==> config.mk <==
export PLATFORM = asap7
export DESIGN_NAME = csr_arb2_flat
export DESIGN_NICKNAME = d
export VERILOG_FILES = /design/src/rtl/csr_pkg.sv /design/src/rtl/csr_arb2_if.sv /design/src/rtl/rr_arb2.sv /design/src/rtl/csr_arb2.sv /design/src/flat_wrapper.sv
export SDC_FILE = /design/constraint.sdc
export NUM_CORES = 1
export LEC_CHECK = 0
export ABC_AREA = 0
export BUFFER_PORTS_ARGS = -buffer_cell BUFx2_ASAP7_75t_R
export CAP_MARGIN = 10
export CORE_MARGIN = 0.5
export CORE_UTILIZATION = 34
export CORNER = BC
export CTS_CLUSTER_SIZE = 20
export DETAILED_ROUTE_END_ITERATION = 12
export PLACE_DENSITY_LB_ADDON = 0.15
export SYNTH_ARGS = -nofsm -noshare
export SYNTH_HDL_FRONTEND = slang
export SYNTH_SLANG_ARGS = --single-unit
export TNS_END_PERCENT = 100
==> constraint.sdc <==
# times in ps, capacitances in fF
create_clock -name clk -period 220 [get_ports clk]
set_clock_uncertainty 10 [all_clocks]
set_input_delay 22 -clock clk [delete_from_list [all_inputs] [get_ports clk]]
set_output_delay 22 -clock clk [all_outputs]
set_load 1 [all_outputs]
==> src/rtl/csr_pkg.sv <==
// Shared CSR-bus definitions: default bus widths and the arbiter state encoding.
package csr_pkg;

   localparam int CSR_ADDR_W_DEF = 8;
   localparam int CSR_DATA_W_DEF = 16;

   typedef enum logic [1:0] {
      ST_IDLE = 2'd0,
      ST_OWN0 = 2'd1,
      ST_OWN1 = 2'd2
   } arb_state_e;

endpackage

==> src/rtl/csr_arb2_if.sv <==
// Two-master CSR bus bundle plus the single downstream CSR slave port.
interface csr_arb2_if
   import csr_pkg::*;
#(
   parameter int CSR_ADDR_W = CSR_ADDR_W_DEF,
   parameter int CSR_DATA_W = CSR_DATA_W_DEF
);

   logic                  m0_req, m0_gnt, m0_wen, m0_ren, m0_rvalid, m0_err;
   logic [CSR_ADDR_W-1:0] m0_addr;
   logic [CSR_DATA_W-1:0] m0_wdata, m0_rdata;

   logic                  m1_req, m1_gnt, m1_wen, m1_ren, m1_rvalid, m1_err;
   logic [CSR_ADDR_W-1:0] m1_addr;
   logic [CSR_DATA_W-1:0] m1_wdata, m1_rdata;

   logic                  s_wen, s_ren, s_rvalid;
   logic [CSR_ADDR_W-1:0] s_addr;
   logic [CSR_DATA_W-1:0] s_wdata, s_rdata;

   // Bridges and the CSR map side (environment view).
   modport master (
      output m0_req, m0_addr, m0_wen, m0_wdata, m0_ren,
      output m1_req, m1_addr, m1_wen, m1_wdata, m1_ren,
      output s_rvalid, s_rdata,
      input  m0_gnt, m0_rvalid, m0_rdata, m0_err,
      input  m1_gnt, m1_rvalid, m1_rdata, m1_err,
      input  s_addr, s_wen, s_wdata, s_ren
   );

   // Arbiter view.
   modport slave (
      input  m0_req, m0_addr, m0_wen, m0_wdata, m0_ren,
      input  m1_req, m1_addr, m1_wen, m1_wdata, m1_ren,
      input  s_rvalid, s_rdata,
      output m0_gnt, m0_rvalid, m0_rdata, m0_err,
      output m1_gnt, m1_rvalid, m1_rdata, m1_err,
      output s_addr, s_wen, s_wdata, s_ren
   );

endinterface

==> src/rtl/rr_arb2.sv <==
// 2-way round-robin picker: on a tie the master not served last wins.
module rr_arb2 (
   input  logic [1:0] req_i,
   input  logic       last_i,
   output logic [1:0] pick_o
);

   always_comb begin
      pick_o    = 2'b00;
      pick_o[0] = req_i[0] & (~req_i[1] | last_i);
      pick_o[1] = req_i[1] & (~req_i[0] | ~last_i);
   end

endmodule

==> src/rtl/csr_arb2.sv <==
// Session arbiter sharing one CSR slave port between two bridges; grants whole
// sessions and issues exactly one downstream read per master read request.
module csr_arb2
   import csr_pkg::*;
#(
   parameter int CSR_ADDR_W = CSR_ADDR_W_DEF,
   parameter int CSR_DATA_W = CSR_DATA_W_DEF
) (
   input logic         clk,
   input logic         rst,
   csr_arb2_if.slave   bus
);

   arb_state_e            state_q, state_d;
   logic                  last_q, last_d;
   logic                  rd_done_q, rd_done_d;
   logic                  s_wen_q, s_wen_d, s_ren_q, s_ren_d;
   logic                  err0_q, err0_d, err1_q, err1_d;
   logic [CSR_ADDR_W-1:0] s_addr_q, s_addr_d;
   logic [CSR_DATA_W-1:0] s_wdata_q, s_wdata_d;

   logic                  own0, own1, hs, stay;
   logic                  owner_wen, owner_ren;
   logic [CSR_ADDR_W-1:0] owner_addr;
   logic [CSR_DATA_W-1:0] owner_wdata;
   logic [1:0]            pick;

   rr_arb2 u_pick (
      .req_i  ({bus.m1_req, bus.m0_req}),
      .last_i (last_q),
      .pick_o (pick)
   );

   assign own0 = (state_q == ST_OWN0);
   assign own1 = (state_q == ST_OWN1);
   assign hs   = s_ren_q & bus.s_rvalid;

   always_comb begin
      owner_wen   = 1'b0;
      owner_ren   = 1'b0;
      owner_addr  = bus.m0_addr;
      owner_wdata = bus.m0_wdata;
      if (own0) begin
         owner_wen = bus.m0_wen;
         owner_ren = bus.m0_ren;
      end else if (own1) begin
         owner_wen   = bus.m1_wen;
         owner_ren   = bus.m1_ren;
         owner_addr  = bus.m1_addr;
         owner_wdata = bus.m1_wdata;
      end
   end

   always_comb begin
      state_d = state_q;
      last_d  = last_q;
      unique case (state_q)
         ST_IDLE: begin
            if (pick[0])      state_d = ST_OWN0;
            else if (pick[1]) state_d = ST_OWN1;
         end
         // A session only ends once no downstream read is in flight.
         ST_OWN0: if (!bus.m0_req && !s_ren_q) begin
            state_d = ST_IDLE;
            last_d  = 1'b0;
         end
         ST_OWN1: if (!bus.m1_req && !s_ren_q) begin
            state_d = ST_IDLE;
            last_d  = 1'b1;
         end
         default: state_d = ST_IDLE;
      endcase

      stay      = (state_q != ST_IDLE) && (state_d == state_q);
      s_wen_d   = stay & owner_wen;
      s_ren_d   = stay & owner_ren & ~rd_done_q & ~hs;
      rd_done_d = hs | (owner_ren & rd_done_q);
      s_addr_d  = stay ? owner_addr  : s_addr_q;
      s_wdata_d = stay ? owner_wdata : s_wdata_q;
      err0_d    = err0_q | ((bus.m0_wen | bus.m0_ren) & ~own0);
      err1_d    = err1_q | ((bus.m1_wen | bus.m1_ren) & ~own1);
   end

   always_ff @(posedge clk or posedge rst) begin
      if (rst) begin
         state_q   <= ST_IDLE;
         last_q    <= 1'b1;
         rd_done_q <= 1'b0;
         s_wen_q   <= 1'b0;
         s_ren_q   <= 1'b0;
         s_addr_q  <= '0;
         s_wdata_q <= '0;
         err0_q    <= 1'b0;
         err1_q    <= 1'b0;
      end else begin
         state_q   <= state_d;
         last_q    <= last_d;
         rd_done_q <= rd_done_d;
         s_wen_q   <= s_wen_d;
         s_ren_q   <= s_ren_d;
         s_addr_q  <= s_addr_d;
         s_wdata_q <= s_wdata_d;
         err0_q    <= err0_d;
         err1_q    <= err1_d;
      end
   end

   assign bus.m0_gnt    = own0;
   assign bus.m1_gnt    = own1;
   assign bus.m0_rvalid = hs & own0;
   assign bus.m1_rvalid = hs & own1;
   assign bus.m0_rdata  = own0 ? bus.s_rdata : '0;
   assign bus.m1_rdata  = own1 ? bus.s_rdata : '0;
   assign bus.m0_err    = err0_q;
   assign bus.m1_err    = err1_q;
   assign bus.s_addr    = s_addr_q;
   assign bus.s_wen     = s_wen_q;
   assign bus.s_wdata   = s_wdata_q;
   assign bus.s_ren     = s_ren_q;

endmodule

==> src/flat_wrapper.sv <==
// flat-port wrapper written by rule: the top's interface ports become plain ports
module csr_arb2_flat import csr_pkg::*;
#(
   parameter int CSR_ADDR_W = CSR_ADDR_W_DEF,
   parameter int CSR_DATA_W = CSR_DATA_W_DEF
)
  (clk, rst, bus_m0_req, bus_m0_addr, bus_m0_wen, bus_m0_wdata, bus_m0_ren, bus_m1_req, bus_m1_addr, bus_m1_wen, bus_m1_wdata, bus_m1_ren, bus_s_rvalid, bus_s_rdata, bus_m0_gnt, bus_m0_rvalid, bus_m0_rdata, bus_m0_err, bus_m1_gnt, bus_m1_rvalid, bus_m1_rdata, bus_m1_err, bus_s_addr, bus_s_wen, bus_s_wdata, bus_s_ren);
  csr_arb2_if #(.CSR_ADDR_W(CSR_ADDR_W), .CSR_DATA_W(CSR_DATA_W)) bus_i ();
  input logic clk;
  input logic rst;
  input wire logic [$bits(bus_i.m0_req)-1:0] bus_m0_req;
  input wire logic [$bits(bus_i.m0_addr)-1:0] bus_m0_addr;
  input wire logic [$bits(bus_i.m0_wen)-1:0] bus_m0_wen;
  input wire logic [$bits(bus_i.m0_wdata)-1:0] bus_m0_wdata;
  input wire logic [$bits(bus_i.m0_ren)-1:0] bus_m0_ren;
  input wire logic [$bits(bus_i.m1_req)-1:0] bus_m1_req;
  input wire logic [$bits(bus_i.m1_addr)-1:0] bus_m1_addr;
  input wire logic [$bits(bus_i.m1_wen)-1:0] bus_m1_wen;
  input wire logic [$bits(bus_i.m1_wdata)-1:0] bus_m1_wdata;
  input wire logic [$bits(bus_i.m1_ren)-1:0] bus_m1_ren;
  input wire logic [$bits(bus_i.s_rvalid)-1:0] bus_s_rvalid;
  input wire logic [$bits(bus_i.s_rdata)-1:0] bus_s_rdata;
  output wire logic [$bits(bus_i.m0_gnt)-1:0] bus_m0_gnt;
  output wire logic [$bits(bus_i.m0_rvalid)-1:0] bus_m0_rvalid;
  output wire logic [$bits(bus_i.m0_rdata)-1:0] bus_m0_rdata;
  output wire logic [$bits(bus_i.m0_err)-1:0] bus_m0_err;
  output wire logic [$bits(bus_i.m1_gnt)-1:0] bus_m1_gnt;
  output wire logic [$bits(bus_i.m1_rvalid)-1:0] bus_m1_rvalid;
  output wire logic [$bits(bus_i.m1_rdata)-1:0] bus_m1_rdata;
  output wire logic [$bits(bus_i.m1_err)-1:0] bus_m1_err;
  output wire logic [$bits(bus_i.s_addr)-1:0] bus_s_addr;
  output wire logic [$bits(bus_i.s_wen)-1:0] bus_s_wen;
  output wire logic [$bits(bus_i.s_wdata)-1:0] bus_s_wdata;
  output wire logic [$bits(bus_i.s_ren)-1:0] bus_s_ren;
  assign bus_i.m0_req = bus_m0_req;
  assign bus_i.m0_addr = bus_m0_addr;
  assign bus_i.m0_wen = bus_m0_wen;
  assign bus_i.m0_wdata = bus_m0_wdata;
  assign bus_i.m0_ren = bus_m0_ren;
  assign bus_i.m1_req = bus_m1_req;
  assign bus_i.m1_addr = bus_m1_addr;
  assign bus_i.m1_wen = bus_m1_wen;
  assign bus_i.m1_wdata = bus_m1_wdata;
  assign bus_i.m1_ren = bus_m1_ren;
  assign bus_i.s_rvalid = bus_s_rvalid;
  assign bus_i.s_rdata = bus_s_rdata;
  assign bus_m0_gnt = bus_i.m0_gnt;
  assign bus_m0_rvalid = bus_i.m0_rvalid;
  assign bus_m0_rdata = bus_i.m0_rdata;
  assign bus_m0_err = bus_i.m0_err;
  assign bus_m1_gnt = bus_i.m1_gnt;
  assign bus_m1_rvalid = bus_i.m1_rvalid;
  assign bus_m1_rdata = bus_i.m1_rdata;
  assign bus_m1_err = bus_i.m1_err;
  assign bus_s_addr = bus_i.s_addr;
  assign bus_s_wen = bus_i.s_wen;
  assign bus_s_wdata = bus_i.s_wdata;
  assign bus_s_ren = bus_i.s_ren;
  csr_arb2 #(.CSR_ADDR_W(CSR_ADDR_W), .CSR_DATA_W(CSR_DATA_W)) u_core (.clk(clk), .rst(rst), .bus(bus_i));
endmodule
# Yosys cells after proc, flatten, opt, wreduce, memory -nomap -nowiden
# Cells that the tools add are included.
# totals
wordCells,68
register_bits,32
out_inout_bits,64
# op_classes
bitwise,26
reduce_logical,10
mux,18
n_eq_ne,5
# ops
cell,count
$mux W16,4
$mux W8,2
$and A1 B1 Y1,12
$mux W2,4
$not A1 Y1,7
$or A1 B1 Y1,7
$mux W1,6
$pmux W2 S3,1
$ne A2 B2 Y1 const B,2
$reduce_bool A2 Y1,2
$logic_and A1 B1 Y1,3
$logic_not A1 Y1,3
$reduce_and A3 Y1,1
$eq A2 B1 Y1 const B,1
$eq A2 B2 Y1,1
$eq A2 B2 Y1 const B,1
$logic_not A2 Y1,1
$pmux W1 S2,1

# Logic depth before layout (Yosys ltp)
# Gate-level depths: netlist (run 1).
# depth
ltp_word,11
depth_mapped,7
ltp_nobuf,5

# By module
# Synthesis (run 1) repeated with hierarchy kept, for this count alone.
# unflattened
cells_unflattened,249
area_unflattened_um2,30.691
# modules_own_cells
mod,instances,area_each_um2,cells_per_inst
csr_arb2,1,30.414,246
rr_arb2,1,0.277,3

# Worst setup path after synthesis (run 1)
# OpenSTA, ideal clock, no wires.
# synth_path
path_kind,register -> register
startpoint,register u_core.state_q[1]
endpoint,"register u_core.s_addr_q[0], in the netlist u_core.bus.s_addr[0]"
setup_slack_ps,40.1
path_buffers,3
arrival_ps,155.3
t_required_ps,195.4
path_stages_with_launch,7
path_cell_list,DFFASRHQNx1 -> BUFx3 -> OA211x2 -> BUFx6f -> NOR2x2 -> BUFx6f -> OA21x2
# synth_via
elab_chain_len,5
# synth_lines
element,line_no,rtl
from (decl),csr_arb2.sv:14,"arb_state_e state_q, state_d;"
from (signal assigned),csr_arb2.sv:96,state_q <= state_d;
$mux W2,csr_arb2.sv:60,else if (pick[1]) state_d = ST_OWN1;
$mux W2,csr_arb2.sv:59,if (pick[0]) state_d = ST_OWN0;
$pmux W2 S3,csr_arb2.sv:57,unique case (state_q)
$eq A2 B2 Y1,csr_arb2.sv:74,stay = (state_q != ST_IDLE) && (state_d == state_q);
$logic_and A1 B1 Y1,csr_arb2.sv:74,
to (signal assigned),csr_arb2.sv:101,s_addr_q <= s_addr_d;
to (decl),csr_arb2.sv:19,"logic [CSR_ADDR_W-1:0] s_addr_q, s_addr_d;"
# Parallel ways exist; a longest one is shown, timed or not.
# A chain may end at the register's enable or synchronous reset.

# Final worst setup path (run 1)
# layout_path
startpoint,register u_core.state_q[0]
endpoint,"register u_core.s_wdata_q[9], in the netlist u_core.bus.s_wdata[9]"
# layout_via
elab_chain_len,5
# layout_lines
element,line_no,rtl
$mux W2,csr_arb2.sv:60,
$mux W2,csr_arb2.sv:59,
$pmux W2 S3,csr_arb2.sv:57,
$eq A2 B2 Y1,csr_arb2.sv:74,
$logic_and A1 B1 Y1,csr_arb2.sv:74,
to (signal assigned),csr_arb2.sv:102,s_wdata_q <= s_wdata_d;
to (decl),csr_arb2.sv:20,"logic [CSR_DATA_W-1:0] s_wdata_q, s_wdata_d;"
# Parallel ways exist; a longest one is shown, timed or not.

==> flow_metrics.env, run 1 <==
export IMPL_outcome="complete, no violations"
export IMPL_first_pass_iters=3
export IMPL_p_per_area_mw_per_mm2=28700
export IMPL_cts_buffer_depth=2
export IMPL_wirelength_microns=793
export IMPL_clk_pin_slew_worst_paths_ps=23
export IMPL_hold_violations=0
export IMPL_setup_slack_ps=11.6
export IMPL_ys_flop_type="DFFASRHQNx1"
export IMPL_synthSimpleGateAreaFrac=0.278
export IMPL_relSlewSlack=0.670
export IMPL_finalCritPeriodShare=0.947
export IMPL_rows=34
export IMPL_viasPerCell=6.03
export IMPL_grt_usage=0.0886
export IMPL_htree_num_levels=2
export IMPL_fp_dieW_microns=10.4
export IMPL_ff2ff_path_depth=5
export IMPL_fillers=525
export IMPL_synth_top_area_frac=0.402
export IMPL_synthAdderAreaFrac=0
export IMPL_cp_slowest_stage_delay_ps=48
export IMPL_crit_fanout=24
export IMPL_hold_class="in -> reg"
export IMPL_syn_area_sq_um=30.2
export IMPL_grt_remaining_overflow=0
export IMPL_hp_start="bus_m0_req"
export IMPL_r2r_start="u_core.state_q[0]"
export IMPL_antenna_cells=0
export IMPL_p_int_uw=845
export IMPL_crit_path_end_kind="flop"
export IMPL_synth_cells=244
export IMPL_die_h_microns=10.4
export IMPL_power_leakage_uw=0.0252
export IMPL_place_gp_congestion=0.517
export IMPL_yosysMostFrequentCell="AND3x1"
export IMPL_pwr_share_comb=0.592
export IMPL_syn_area_per_cell_sq_um=0.124
export IMPL_maxCapViolations=0
export IMPL_rsz0062_at_grt="false"
export IMPL_cp_num_buf_inv=2
export IMPL_cp_arrival_ps=222
export IMPL_ioPinCount=137
export IMPL_cts_root_buffer_cell="BUFx2"
export IMPL_core_sq_um=85.8
export IMPL_crit_end="u_core.bus.s_wdata[9]"
export IMPL_drc=0
export IMPL_critPathKind="reg -> reg"
export IMPL_vias=3082
export IMPL_max_vdd_ir_drop_mv=6.31
export IMPL_dp_slack_ps=0.0330
export IMPL_cts_tree="done"
export IMPL_hpwlAfterDp_microns=580
export IMPL_fin_util=0.535
export IMPL_crit_cells=5
export IMPL_finalSetupViolations=0
export IMPL_power_frac_clock=0.115
export IMPL_slowest_stage="DFFASRHQNx1"
export IMPL_routedWlPerCell_microns=1.55
export IMPL_seqPwrFrac=0.293
export IMPL_cts_sinks=32
export IMPL_grt_max_degree=26
export IMPL_r2r_end="u_core.bus.s_wdata[9]"
export IMPL_initial_core_util=0.352
export IMPL_finalPower_uw=1320
export IMPL_synth_compound_area_frac=0.196
export IMPL_slew_violations=0
export IMPL_async_flop_share=1.00
export IMPL_ys_types=24
export IMPL_fin_tns_setup_ps=0
export IMPL_synth_comb_area_leader="simple AND/OR/NAND/NOR gates"
export IMPL_portBuffers=136
export IMPL_multiInputGateArea_sq_um=14.3
export IMPL_drtAntennaViolNets=0
export IMPL_fin_crit_ps=208
export IMPL_required_ps=234
export IMPL_first_iter_violations=81
export IMPL_layout_nets=515
export IMPL_synth_xor_area_frac=0
export IMPL_cp_cell_sequence="BUFx6f, INVx5, OA211x2, NOR2x2, OA21x2"
export IMPL_seq_area_sq_um=12.1
export IMPL_yosys_top_cells_area="DFFASRHQNx1, AND3x1, OA21x2"
export IMPL_seq_area_frac_synth=0.402
export IMPL_yosys_warnings=1
export IMPL_cts_resized_gates=0
export IMPL_cts_buffers=5
export IMPL_start_kind="flop"
export IMPL_tightest_slew_ps=106
export IMPL_yosys_register_bits=32
export IMPL_regToRegSetupSlack_ps=12
export IMPL_crit_family="compound AO/OA/AOI/OAI gates"
export IMPL_instances_no_fill=511
export IMPL_area_growth_pct=51.9
export IMPL_clk_latency_ps=38
export IMPL_timing_fmax_ghz=4.80
export IMPL_grt_pass1_vias=3049
export IMPL_grt_pass1_wl_microns=1280
export IMPL_die_area_sq_um=109
export IMPL_switchingPower_uw=473
export IMPL_dp_cells=467
export IMPL_drive_gt1_frac=0.512
export IMPL_critPathLaunch="u_core.state_q[0]"
export IMPL_switching_share=0.359
export IMPL_synth_top_area_cell="DFFASRHQNx1"
export IMPL_ys_top_cells_by_count="AND3x1, DFFASRHQNx1, INVx1"
-- placed cells by master (no fill, tap or decap), types with 2 or more instances in the layout --
master	n
BUFx6f	4
INVx2	3
TIEHIx1	32
NAND2x1	2
BUFx8	2
AND2x2	3
AO21x1	27
OA211x2	2
AO22x1	3
NOR2x1	3
INVx1	30
BUFx2	175
OA21x2	25
BUFx3	8
OR2x2	2
AND3x1	58
OR3x1	25
DFFASRHQNx1	32
-- tightest hold or removal path, stage by stage --
cell and delay [ps]:
BUFx2 12, INVx1 10, AO21x1 13, AOI21x1 6
-- metrics by stage --
step | hold slack, ps | cell area [sq um]
final | 1.91 | 45.9
after global routing | 1.80 | 45.9
after detailed placement | 28.0 | 42.4
after floorplan | 14.3 | 31.6
after CTS | 0.0545 | 45.2
after global placement | 27.7 | 42.4
-- registers in the layout, summed over array words and instances, names as in the netlist --
name / flops
u_core.rd_done_q: 1
u_core.bus.s_ren: 1
u_core.state_q: 2
u_core.bus.m0_err: 1
u_core.bus.s_wdata: 16
u_core.bus.s_addr: 8
u_core.bus.s_wen: 1
u_core.bus.m1_err: 1
u_core.last_q: 1
-- power groups by stage --
stage	combinational (uW)	sequential, uW	clock [uW]
CTS	781	386	154
finish	781	386	152
global placement	749	399	0
detailed placement	752	400	0
global route	818	390	160
floorplan	570	390	0
-- timing repair --
action / 4_1_cts / 5_1_grt
setup endpoints to repair: 24 / 0
endpoints found under the hold margin: 34 / 9
setup buffers: 2 / 0
hold buffers: 25 / 9
-- logic make-up after synthesis --
group / after synthesis
other: 1
buffers and inverters: 56
DFF: 32
and+or+nand+nor: 95
AOI/OAI and AO/OA: 60
-- area by class of cell --
class / count / share of cell area
tap: 68 / 0.0432
clock buffer: 7 / 0.0156
clock inverter: 1 / 0.00159
sequential: 32 / 0.264
multi-input combinational: 155 / 0.312
timing repair buffer: 182 / 0.298
inverter: 34 / 0.0346
tie: 32 / 0.0305
-- worst min path at each step --
| stage | slack [ps] | cells past startpoint | endpoint |
|---|---|---|---|
| after floorplan | 14 | 2 | u_core.bus.m0_err |
| after global routing | 2 | 4 | u_core.state_q[0] |
| after CTS | 0.05 | 3 | u_core.bus.s_addr[2] |
| after detailed placement | 28 | 1 | u_core.bus.m0_err |
| final | 2 | 4 | u_core.state_q[0] |
| after global placement | 28 | 1 | u_core.bus.m0_err |
-- routing by layer --
layer | track usage | routed length (microns) | up-vias
M1 | - | - | 1189
M2 | 0.190 | 300 | 1593
M3 | 0.176 | 383 | 214
M4 | 0.0348 | 66 | 86
M5 | 0.0330 | 44 | 0
M6 | 0 | 0 | 0
M7 | 0 | 0 | -
Note: power is estimated with default switching activity, not from simulation.
==> run 2: changes to the inputs <==
==> constraint.sdc (replaced) <==
# times in ps, capacitances in fF
create_clock -name clk -period 270 [get_ports clk]
set_clock_uncertainty 10 [all_clocks]
set_input_delay 27 -clock clk [delete_from_list [all_inputs] [get_ports clk]]
set_output_delay 27 -clock clk [all_outputs]
set_load 1 [all_outputs]
==> flow_metrics.env, run 2 (synthesis results as in run 1) <==
export IMPL_area_growth_pct=42.5
export IMPL_fin_crit_ps=239
export IMPL_slew_violations=0
export IMPL_drtAntennaViolNets=0
export IMPL_place_gp_congestion=0.514
export IMPL_hold_violations=0
export IMPL_power_leakage_uw=0.0232
export IMPL_crit_path_end_kind="output pin"
export IMPL_instances_no_fill=476
export IMPL_rows=34
export IMPL_finalCritPeriodShare=0.885
export IMPL_tightest_slew_ps=127
export IMPL_seq_area_sq_um=12.1
export IMPL_hp_start="bus_m0_wen"
export IMPL_fin_tns_setup_ps=0
export IMPL_cts_tree="done"
export IMPL_start_kind="flop"
export IMPL_fillers=519
export IMPL_wirelength_microns=765
export IMPL_layout_nets=481
export IMPL_clk_pin_slew_worst_paths_ps=21
export IMPL_grt_remaining_overflow=0
export IMPL_drive_gt1_frac=0.471
export IMPL_cp_slowest_stage_delay_ps=57
export IMPL_maxCapViolations=0
export IMPL_grt_max_degree=45
export IMPL_viasPerCell=6.14
export IMPL_regToRegSetupSlack_ps=42
export IMPL_layout_common_cells="BUFx2, AND3x1, DFFASRHQNx1, TIEHIx1, INVx1"
export IMPL_cts_sinks=32
export IMPL_vias=2924
export IMPL_crit_fanout=44
export IMPL_initial_core_util=0.352
export IMPL_hpwlAfterDp_microns=567
export IMPL_die_area_sq_um=109
export IMPL_portBuffers=136
export IMPL_core_sq_um=85.8
export IMPL_first_iter_violations=45
export IMPL_final_common_cell="BUFx2"
export IMPL_grt_pass1_wl_microns=1230
export IMPL_place_area_sq_um=42.0
export IMPL_fin_util=0.502
export IMPL_critPathKind="reg -> out"
export IMPL_outcome="complete, no violations"
export IMPL_cts_buffers=5
export IMPL_finalSetupViolations=0
export IMPL_cp_cell_sequence="BUFx6f, NAND2x1, BUFx3, NOR2x1, BUFx2"
export IMPL_relSlewSlack=0.602
export IMPL_routedWlPerCell_microns=1.61
export IMPL_first_pass_iters=5
export IMPL_clk_latency_ps=37
export IMPL_p_per_area_mw_per_mm2=24000
export IMPL_rsz0062_at_grt="false"
export IMPL_multiInputGateArea_sq_um=14.3
export IMPL_max_vdd_ir_drop_mv=5.53
export IMPL_dp_cells=464
export IMPL_grt_usage=0.0862
export IMPL_critPathLaunch="u_core.state_q[0]"
export IMPL_ff2ff_path_depth=4
export IMPL_required_ps=233
export IMPL_r2r_start="u_core.state_q[0]"
export IMPL_hold_class="in -> reg"
export IMPL_largest_reg_flops=16
export IMPL_cts_root_buffer_cell="BUFx2"
export IMPL_fp_dieW_microns=10.4
export IMPL_htree_num_levels=2
export IMPL_min_to="u_core.bus.m0_err"
export IMPL_timing_fmax_ghz=4.19
export IMPL_antenna_cells=0
export IMPL_cp_arrival_ps=202
export IMPL_hold_depth=4
export IMPL_stdcell_area_sq_um=43.0
export IMPL_cts_resized_gates=0
export IMPL_r2r_end="u_core.bus.s_addr[2]"
export IMPL_slowest_stage="DFFASRHQNx1"
export IMPL_cts_buffer_depth=2
export IMPL_die_h_microns=10.4
export IMPL_drc=0
export IMPL_ioPinCount=137
export IMPL_grt_pass1_vias=2858
## run 2: power by group
part	switching, uW	internal [uW]
clock	58.1	54.5
combinational	286	319
sequential	28.0	288
## run 2: per-stage QoR
step	setup slack, ps	power, uW	hold slack [ps]
6_report	31.1	1030	3.30
5_1_grt	21.6	1080	1.75
4_1_cts	26.8	1040	1.15
3_5_place_dp	47.8	928	27.7
3_3_place_gp	49.3	925	27.8
2_1_floorplan	90.1	782	19.3
## run 2: routing by layer
metal | wire, microns | up-vias | track usage
M5 | 44 | 0 | 0.0326
M6 | 0 | 0 | 0
M4 | 77 | 87 | 0.0359
M3 | 356 | 213 | 0.166
M7 | 0 | - | 0
M2 | 286 | 1504 | 0.189
M1 | - | 1120 | -
## run 2: worst max-delay path by stage
stage,endpoint,slack (ps),cells past startpoint
3_3_place_gp,u_core.bus.s_wdata[1],49,4
3_5_place_dp,u_core.bus.s_addr[2],48,4
2_1_floorplan,u_core.bus.s_addr[0],90,6
5_1_grt,bus_m1_rvalid,22,5
4_1_cts,bus_m1_rvalid,27,5
6_report,bus_m1_rvalid,31,5
## run 2: critical path, delay by kind of cell (launching register included)
kind          cells  cell delay [ps]
simple gates      2               32
flops             1               57
buf+inv           3               70
## run 2: layout make-up
| class | instances | area share |
|---|---|---|
| clock buffers | 7 | 0.0156 |
| inverters | 34 | 0.0369 |
| multi-input cells | 155 | 0.332 |
| flip-flops and latches | 32 | 0.282 |
| well taps | 68 | 0.0461 |
| tie cells | 32 | 0.0325 |
| repair buffers | 148 | 0.254 |
## run 2: timing repair
action | in CTS | in global routing
setup buffers | 0 | 0
hold endpoints to repair | 4 | 1
hold buffers | 4 | 1
